<file path="src/rtl/mod_arbiter_pkg.sv">
// Shared definitions for the modulo-datapath arbiter: default widths,
// FSM state encoding and a width helper.
package mod_arbiter_pkg;

  localparam int unsigned DEF_N_REQ     = 2;
  localparam int unsigned DEF_WIDTH_IN  = 16;
  localparam int unsigned DEF_WIDTH_OUT = 32;
  localparam int unsigned DEF_MOD_LAT   = 1;

  typedef enum logic [1:0] {
    ST_IDLE = 2'd0,
    ST_WAIT = 2'd1,
    ST_RESP = 2'd2
  } arb_state_e;

  // Bits needed to hold values 0..n-1, never less than one bit.
  function automatic int unsigned min1_clog2(input int unsigned n);
    return (n <= 1) ? 1 : $clog2(n);
  endfunction

endpackage

</file>
<file path="src/rtl/mod_arbiter_rr_pick.sv">
// Combinational round-robin selector.
//   req       : pending request vector
//   ptr       : highest-priority requester index this cycle
//   grant     : one-hot grant of the first set bit scanning ptr, ptr+1, ... mod N_REQ
//   idx       : binary index of the granted requester
//   any_valid : at least one request pending
module mod_arbiter_rr_pick #(
  parameter int unsigned N_REQ = 2,
  parameter int unsigned ID_W  = 1
) (
  input  logic [N_REQ-1:0] req,
  input  logic [ID_W-1:0]  ptr,
  output logic [N_REQ-1:0] grant,
  output logic [ID_W-1:0]  idx,
  output logic             any_valid
);

  // Walk the requesters in rotated order; first hit wins.
  always_comb begin
    int unsigned k;
    grant     = '0;
    idx       = '0;
    any_valid = 1'b0;
    k         = 0;
    for (int unsigned off = 0; off < N_REQ; off++) begin
      k = (32'(ptr) + off) % N_REQ;
      if (!any_valid && req[k]) begin
        any_valid = 1'b1;
        grant[k]  = 1'b1;
        idx       = ID_W'(k);
      end
    end
  end

endmodule

</file>
<file path="src/rtl/mod_arbiter.sv">
// Shares one combinational modulo datapath between N_REQ requesters.
// Round-robin grant in IDLE, operands registered onto mod_p/mod_q, a fixed
// MOD_LAT-cycle wait, then one tagged response on a valid/ready channel.
//   req_valid/req_ready/req_p/req_q : per-requester operand channels (packed)
//   rsp_valid/rsp_ready/rsp_id/rsp_result/rsp_div_zero : response channel
//   mod_p/mod_q -> external Modulo inputs, mod_result/mod_div_zero <- outputs
module mod_arbiter
  import mod_arbiter_pkg::*;
#(
  parameter  int unsigned N_REQ     = DEF_N_REQ,
  parameter  int unsigned WIDTH_IN  = DEF_WIDTH_IN,
  parameter  int unsigned WIDTH_OUT = DEF_WIDTH_OUT,
  parameter  int unsigned MOD_LAT   = DEF_MOD_LAT,
  localparam int unsigned ID_W      = min1_clog2(N_REQ)
) (
  input  logic                      clk,
  input  logic                      rst_n,
  input  logic [N_REQ-1:0]          req_valid,
  output logic [N_REQ-1:0]          req_ready,
  input  logic [N_REQ*WIDTH_IN-1:0] req_p,
  input  logic [N_REQ*WIDTH_IN-1:0] req_q,
  output logic                      rsp_valid,
  input  logic                      rsp_ready,
  output logic [ID_W-1:0]           rsp_id,
  output logic [WIDTH_OUT-1:0]      rsp_result,
  output logic                      rsp_div_zero,
  output logic [WIDTH_IN-1:0]       mod_p,
  output logic [WIDTH_IN-1:0]       mod_q,
  input  logic [WIDTH_OUT-1:0]      mod_result,
  input  logic                      mod_div_zero
);

  localparam int unsigned CNT_W = min1_clog2(MOD_LAT);

  arb_state_e           state_q, state_d;
  logic [ID_W-1:0]      rr_ptr_q, rr_ptr_d;
  logic [CNT_W-1:0]     cnt_q, cnt_d;
  logic                 bubble_q, bubble_d;
  logic [WIDTH_IN-1:0]  mod_p_q, mod_p_d;
  logic [WIDTH_IN-1:0]  mod_q_q, mod_q_d;
  logic                 rsp_valid_q, rsp_valid_d;
  logic [ID_W-1:0]      rsp_id_q, rsp_id_d;
  logic [WIDTH_OUT-1:0] rsp_result_q, rsp_result_d;
  logic                 rsp_div_zero_q, rsp_div_zero_d;

  logic [N_REQ-1:0]     pick_grant;
  logic [ID_W-1:0]      pick_idx;
  logic                 pick_any;
  logic [WIDTH_IN-1:0]  sel_p, sel_q;

  mod_arbiter_rr_pick #(
    .N_REQ (N_REQ),
    .ID_W  (ID_W)
  ) u_rr_pick (
    .req       (req_valid),
    .ptr       (rr_ptr_q),
    .grant     (pick_grant),
    .idx       (pick_idx),
    .any_valid (pick_any)
  );

  // Operands of the candidate winner.
  assign sel_p = req_p[WIDTH_IN*pick_idx +: WIDTH_IN];
  assign sel_q = req_q[WIDTH_IN*pick_idx +: WIDTH_IN];

  // Next-state and grant logic.
  always_comb begin
    state_d        = state_q;
    rr_ptr_d       = rr_ptr_q;
    cnt_d          = cnt_q;
    bubble_d       = 1'b0;
    mod_p_d        = mod_p_q;
    mod_q_d        = mod_q_q;
    rsp_valid_d    = rsp_valid_q;
    rsp_id_d       = rsp_id_q;
    rsp_result_d   = rsp_result_q;
    rsp_div_zero_d = rsp_div_zero_q;
    req_ready      = '0;

    unique case (state_q)
      ST_IDLE: begin
        // The first IDLE cycle after a response handshake is a bubble.
        if (!bubble_q && pick_any) begin
          req_ready = pick_grant;
          mod_p_d   = sel_p;
          mod_q_d   = sel_q;
          rsp_id_d  = pick_idx;
          rr_ptr_d  = (pick_idx == ID_W'(N_REQ - 1)) ? '0 : pick_idx + ID_W'(1);
          if (sel_q == '0) begin
            // Divide-by-zero needs no datapath time.
            state_d        = ST_RESP;
            rsp_valid_d    = 1'b1;
            rsp_result_d   = '0;
            rsp_div_zero_d = 1'b1;
          end else begin
            state_d = ST_WAIT;
            cnt_d   = CNT_W'(MOD_LAT - 1);
          end
        end
      end
      ST_WAIT: begin
        if (cnt_q == '0) begin
          state_d        = ST_RESP;
          rsp_valid_d    = 1'b1;
          rsp_result_d   = mod_result;
          rsp_div_zero_d = mod_div_zero;
        end else begin
          cnt_d = cnt_q - CNT_W'(1);
        end
      end
      ST_RESP: begin
        if (rsp_ready) begin
          state_d     = ST_IDLE;
          rsp_valid_d = 1'b0;
          bubble_d    = 1'b1;
        end
      end
      default: begin
        state_d     = ST_IDLE;
        rsp_valid_d = 1'b0;
      end
    endcase
  end

  // State and output registers.
  always_ff @(posedge clk or negedge rst_n) begin
    if (!rst_n) begin
      state_q        <= ST_IDLE;
      rr_ptr_q       <= '0;
      cnt_q          <= '0;
      bubble_q       <= 1'b0;
      mod_p_q        <= '0;
      mod_q_q        <= '0;
      rsp_valid_q    <= 1'b0;
      rsp_id_q       <= '0;
      rsp_result_q   <= '0;
      rsp_div_zero_q <= 1'b0;
    end else begin
      state_q        <= state_d;
      rr_ptr_q       <= rr_ptr_d;
      cnt_q          <= cnt_d;
      bubble_q       <= bubble_d;
      mod_p_q        <= mod_p_d;
      mod_q_q        <= mod_q_d;
      rsp_valid_q    <= rsp_valid_d;
      rsp_id_q       <= rsp_id_d;
      rsp_result_q   <= rsp_result_d;
      rsp_div_zero_q <= rsp_div_zero_d;
    end
  end

  assign mod_p        = mod_p_q;
  assign mod_q        = mod_q_q;
  assign rsp_valid    = rsp_valid_q;
  assign rsp_id       = rsp_id_q;
  assign rsp_result   = rsp_result_q;
  assign rsp_div_zero = rsp_div_zero_q;

endmodule
</file>
<file path="config.mk">
export PLATFORM = ihp-sg13g2
export DESIGN_NAME = mod_arbiter
export DESIGN_NICKNAME = d
export VERILOG_FILES = /design/src/rtl/mod_arbiter_pkg.sv /design/src/rtl/mod_arbiter_rr_pick.sv /design/src/rtl/mod_arbiter.sv
export SDC_FILE = /design/constraint.sdc
export NUM_CORES = 1
export LEC_CHECK = 0
export BUFFER_PORTS_ARGS = -buffer_cell sg13g2_buf_1
export CORE_ASPECT_RATIO = 0.75
export CORE_UTILIZATION = 40
export DETAILED_ROUTE_END_ITERATION = 10
export HOLD_SLACK_MARGIN = 0.03
export PLACE_DENSITY = 0.76
export SKIP_CTS_REPAIR_TIMING = 1
export SYNTH_ARGS = -nofsm -noshare
export SYNTH_HDL_FRONTEND = slang
export SYNTH_SLANG_ARGS = --single-unit
</file>
<file path="constraint.sdc">
create_clock -name clk -period 1.6 [get_ports clk]
set_clock_uncertainty 0.15 [all_clocks]
set_input_delay 0 -clock clk [delete_from_list [all_inputs] [get_ports clk]]
set_output_delay 0 -clock clk [all_outputs]
set_load 0.005 [all_outputs]
</file>
==> out/metrics.cfg, run 1 <==
[run_status]
outcome = finished with violations
violations = negative hold slack, max-fanout violations

[placement]
dp_hpwl_um = 11200
numPortBuffers = 170
place_area_mm2 = 0.00736
dp.cells = 450
gp_congestion = 0.581

[drt]
viasPerCell = 5.43
drcViolationCount = 0
vias = 3145
first_iter_violations = 203
ant_nets = 0
dr.pass1.iters = 4
finalWirelength_um = 16500
routedWlPerCell_um = 28.5

[floorplan]
ios = 171
initial_utilization = 0.417
fp.coreArea_mm2 = 0.0144
nWellTaps = 0
die_x_um = 176
die_area_mm2 = 0.0248
die_height_um = 141
rows = 27

[logic_synthesis]
netlist_top_cells_count = 71 x dfrbpq_1, 64 x mux2_1, 34 x and2_1
yosysTopAreaCell = dfrbpq_1
synth_cells = 257
ys_seq_area_frac = 0.581
synth_area_per_cell_um2 = 23.3
synth_nets = 359
ys_ff_latch = 71
yosysTopAreaCellShare = 0.581
yosys-top-cells-area = dfrbpq_1 58%, mux2_1 19%, a21o_1 7.0%, and2_1 5.2%, nor4_2 2.5%
synthDistinctLibCells = 22
synth_flop_cell = dfrbpq_1
yosysWarnings = 1
synth.cell_area_mm2 = 0.00599
yosysMostFrequentCell = dfrbpq_1

[worst_setup_path]
cp_slowest_stage_delay_ns = 0.39
cp_slowest_cell = dlygate4sd3_1
worstPathArrival_ns = 1.55
required_ns = 1.62
reg2reg_depth = 6
rrSetupSlack_ns = 0.07
path_class = reg2reg
worstPathCellList = o21ai_1, buf_2, buf_1, mux2_1, dlygate4sd3_1, mux2_1
r2r_end = mod_q[6]$_DFFE_PN0P_
start_kind = flip-flop
r2r-start = rr_ptr_q$_DFFE_PN0P_
path_common_cell = mux2_1
cp_max_fo = 6
endpoint_kind = flip-flop

[clock_network]
clockBufferDepth = 2
cts-root-buf = buf_8
clk_pin_slew_ns = 0.03
numClockSinks = 71
htree_levels = 4
tritoncts = done
clock_latency_ns = 0.28
cts_inserted_buffers = 17

[worst_hold_path]
min_from = req_q[20]
whs_path_depth = 3
holdCritPathClass = in2reg
hold_path_end = mod_q[4]$_DFFE_PN0P_

[final_layout]
area_growth_pct = 64.2
insertedDiodeCount = 0
fillers = 615
seqCellArea_mm2 = 0.00348
final_nets = 674
layout-drive-gt1-share = 0.0639
final_area_mm2 = 0.00983
utilization = 0.685
instances_no_fill = 579
multiInputGateArea_mm2 = 0.00229

[sta]
tightest_slew_ns = 0.229
whs_ns = -0.109
slew-limit-headroom = 0.909
drv_fanout = 1
hold_viol = 2
fin_crit_sh = 0.957
setup-tns-final_ns = 0
post-route-min-period_ns = 1.53
setup_viol = 0
final-max-slew-violation-count = 0
max_freq_ghz = 0.653

[global_routing]
antenna_found_initial = 0
grt_pass1_vias = 2885
grt_max_degree = 17
grt_util_all_layers = 0.0729
overflow = 0
grt_pass1_wl_um = 20000

[pwr]
max-vdd-ir-drop_uv = 10400
powerDensity_mw_per_mm2 = 826
total_leakage_power_nw = 384

[run]
max_cap_viol_count = 0

-- metrics by stage --
step | total power [mW] | setup slack, ns
after floorplan | 5.01 | 0.464
after global placement | 5.78 | 0.105
after detailed placement | 5.83 | 0.108
after CTS | 7.98 | 0.0350
after global routing | 8.52 | -0.0188
final | 8.12 | 0.0693
-- worst max path at each step --
stage	from	to	slack (ns)	cells after the start
3_3_place_gp	rr_ptr_q$_DFFE_PN0P_	mod_q[2]$_DFFE_PN0P_	0.11	5
2_1_floorplan	rr_ptr_q$_DFFE_PN0P_	rsp_result[10]$_DFFE_PN0P_	0.46	7
3_5_place_dp	rr_ptr_q$_DFFE_PN0P_	mod_q[11]$_DFFE_PN0P_	0.11	5
5_1_grt	req_q[2]	rsp_result[15]$_DFFE_PN0P_	-0.02	9
4_1_cts	bubble_q$_DFF_PN0_	req_ready[0]	0.03	7
6_report	rr_ptr_q$_DFFE_PN0P_	mod_q[6]$_DFFE_PN0P_	0.07	6
-- critical path: cells and delay by family, from the launching register on --
kind	cells	cell delay (ns)
buffers and inverters	3	0.65
muxes	2	0.31
DFF	1	0.18
AOI/OAI and AO/OA	1	0.12
-- power by group --
group / total [mW] / switching [mW] / internal, mW
combinational: 2.13 / 0.882 / 1.25
clock: 2.12 / 0.610 / 1.51
sequential: 3.87 / 0.275 / 3.60
total: 8.12 / 1.77 / 6.35
-- cells in the final DEF, fill, tap and decap left out, types with 7 or more instances in the layout --
cell type	count
buf_2	10
dlygate4sd3_1	101
inv_1	17
mux2_1	64
buf_16	16
nor4_2	7
dfrbpq_1	71
buf_1	198
a21o_1	33
and2_1	34
-- layer usage --
| layer | up-vias | routed length (um) | global-route usage |
|---|---|---|---|
| Metal1 | 1606 | - | - |
| Metal2 | 1471 | 9440 | 0.175 |
| Metal3 | 66 | 6730 | 0.122 |
| Metal4 | 2 | 354 | 0 |
| Metal5 | - | 5 | 0 |
-- cell families after synthesis --
group / share of synthesized area
DFF: 0.581
AOI/OAI and AO/OA: 0.0840
buffers and inverters: 0.0370
and+or+nand+nor: 0.101
muxes: 0.197
-- layout make-up --
cell class / instances / share of cell area
Timing Repair Buffer: 311 / 0.328
Sequential cell: 71 / 0.354
Multi-Input combinational cell: 163 / 0.233
Inverter: 8 / 0.00443
Clock inverter: 9 / 0.00498
Clock buffer: 17 / 0.0762
-- flip-flops by register name (all words and copies together), names as in the netlist --
name / cells
state_q: 2
mod_p: 16
rsp_valid: 1
rsp_id: 1
mod_q: 16
rr_ptr_q: 1
bubble_q: 1
rsp_div_zero: 1
rsp_result: 32
(Power assumes the default switching activity.)
==> inputs of run 2 (changes only) <==
--- a/config.mk
+++ b/config.mk
@@ -8,6 +8,7 @@
 export BUFFER_PORTS_ARGS = -buffer_cell sg13g2_buf_1
 export CORE_ASPECT_RATIO = 0.75
 export CORE_UTILIZATION = 40
+export CTS_BUF_LIST = sg13g2_buf_2
 export DETAILED_ROUTE_END_ITERATION = 10
 export HOLD_SLACK_MARGIN = 0.03
 export PLACE_DENSITY = 0.76
==> run 2 against run 1 <==
  * The flow still finishes with violations (negative hold slack, max-fanout violations)
  * Via count fell by 0.83%
  * Sequential power barely moved
  * Critical path depth rose by 1
  * Sequential cell count did not move
  * Setup slack improved by 0.049 ns
  * Critical endpoint is now state_q[1]$_DFFE_PN0P_
  * Largest cell class unchanged
  * Highest routed layer is now Metal4
==> out/metrics.cfg, run 2 (synthesis results as in run 1) <==
[sta]
drv_fanout = 1  ; unchanged
max_freq_ghz = 0.675  ; was 0.653 GHz
post-route-min-period_ns = 1.48  ; was 1.53 ns
slew-limit-headroom = 0.902  ; was 0.909
fin_crit_sh = 0.926  ; was 0.957
tightest_slew_ns = 0.245  ; was 0.229 ns
setup_viol = 0  ; unchanged
hold_viol = 2  ; unchanged
whs_ns = -0.132  ; was -0.109 ns
final-max-slew-violation-count = 0  ; unchanged
rsz0062_at_grt = no

[global_routing]
antenna_found_initial = 0  ; unchanged
grt_util_all_layers = 0.0722  ; was 0.0729
overflow = 0  ; unchanged
grt_max_degree = 17  ; unchanged
grt_pass1_wl_um = 19900  ; was 20000 um
grt_pass1_vias = 2894  ; was 2885

[run]
max_cap_viol_count = 0  ; unchanged

[clock_network]
clk_pin_slew_ns = 0.06  ; was 0.03 ns
cts_inserted_buffers = 17  ; unchanged
clockBufferDepth = 2  ; unchanged
htree_levels = 4  ; unchanged
cts-root-buf = buf_2  ; was buf_8
clock_latency_ns = 0.32  ; was 0.28 ns
tritoncts = done  ; unchanged
numClockSinks = 71  ; unchanged

[pwr]
powerDensity_mw_per_mm2 = 712  ; was 826 mW/mm^2
total_leakage_power_nw = 399  ; was 384 nW
max-vdd-ir-drop_uv = 6820  ; was 10400 uV
p_total_mw = 6.58  ; was 8.12 mW

[final_layout]
area_growth_pct = 54.4  ; was 64.2%
seqCellArea_mm2 = 0.00348  ; unchanged
largest_reg_flops = 32  ; unchanged
insertedDiodeCount = 0  ; unchanged
final_cell_mix = 198 x buf_1, 101 x dlygate4sd3_1, 71 x dfrbpq_1  ; unchanged
final_nets = 674  ; unchanged
layout-drive-gt1-share = 0.0656  ; was 0.0639
multiInputGateArea_mm2 = 0.00229  ; about the same
layout_commonest_cell = buf_1  ; unchanged
fillers = 672  ; was 615

[worst_setup_path]
required_ns = 1.65  ; was 1.62 ns
endpoint_kind = flip-flop  ; unchanged
path_class = in2reg  ; was reg2reg
rrSetupSlack_ns = 0.14  ; was 0.07 ns
worstPathArrival_ns = 1.53  ; was 1.55 ns
start_kind = primary input  ; was flip-flop
cp_max_fo = 3  ; was 6

[run_status]
outcome = finished with violations  ; unchanged
violations = negative hold slack, max-fanout violations  ; unchanged

[floorplan]
ios = 171  ; unchanged
fp.coreArea_mm2 = 0.0144  ; unchanged
die_x_um = 176  ; unchanged
nWellTaps = 0  ; unchanged
die_height_um = 141  ; unchanged
initial_utilization = 0.417  ; unchanged
rows = 27  ; unchanged
die_area_mm2 = 0.0248  ; unchanged

[drt]
drcViolationCount = 0  ; unchanged
ant_nets = 0  ; unchanged
first_iter_violations = 157  ; was 203
viasPerCell = 5.39  ; was 5.43
dr.pass1.iters = 4  ; unchanged
vias = 3119  ; was 3145
finalWirelength_um = 16200  ; was 16500 um
routedWlPerCell_um = 27.9  ; was 28.5 um

[worst_hold_path]
holdCritPathClass = in2reg  ; unchanged

[placement]
numPortBuffers = 170  ; unchanged
dp_hpwl_um = 11200  ; unchanged
gp_congestion = 0.581  ; unchanged

[run 2: cell count changes in the layout (fill, tap and decap cells not counted)]
cell / previous run / this run
buf_8: 3 / 2
nor3_1: 2 / 1
buf_2: 10 / 27
buf_16: 16 / 0
nor3_2: 0 / 1
[run 2: stage by stage]
step | cell area, um^2 | utilization | cells | TNS [ns] | worst slack [ns]
6_report | 9240 | 0.644 | 579 | 0 | 0.119
2_1_floorplan | 5990 | - | 257 | 0 | 0.464
3_5_place_dp | 7360 | 0.513 | 450 | 0 | 0.108
5_1_grt | 9240 | 0.644 | 579 | 0 | 0.0278
4_1_cts | 7570 | 0.527 | 476 | -0.0182 | -0.0182
3_3_place_gp | 7360 | 0.513 | 450 | 0 | 0.105
[run 2: critical path: stages]
cell and delay (ns):
dlygate4sd3_1 0.37, buf_1 0.09, nor4_2 0.17, nand4_1 0.20, dlygate4sd3_1 0.45, mux2_2 0.15, o21ai_1 0.09
[run 2: routing by layer]
layer | wire (um) | global-route usage
Metal5 | 0 | 0
Metal4 | 268 | 0.000371
Metal3 | 6740 | 0.125
Metal2 | 9160 | 0.168
[run 2: layout make-up]
type                    instances  area share
flip-flops and latches         71       0.376
multi-input cells             163       0.248
clock buffers                  17      0.0167
inverters                       8     0.00471
repair buffers                311       0.349
clock inverters                 9     0.00530
[run 2: worst paths after layout]
path                                     startpoint                    endpoint  cells after the start
setup reg to reg               rr_ptr_q$_DFFE_PN0P_        mod_p[6]$_DFFE_PN0P_                      5
setup / recovery                          req_q[29]      state_q[1]$_DFFE_PN0P_                      7
hold / removal                            req_q[20]        mod_q[4]$_DFFE_PN0P_                      3
max in group asynchronous                     rst_n  rsp_result[14]$_DFFE_PN0P_                      4
hold reg to reg            rsp_div_zero$_DFFE_PN0P_    rsp_div_zero$_DFFE_PN0P_                      2
min in group asynchronous                     rst_n  rsp_result[23]$_DFFE_PN0P_                      2
[run 2: report_power, final]
group          internal (mW)  switching (mW)  total, mW
Sequential              3.58           0.273       3.85
Clock                  0.223           0.390      0.613
Combinational           1.24           0.876       2.12
Total                   5.04            1.54       6.58
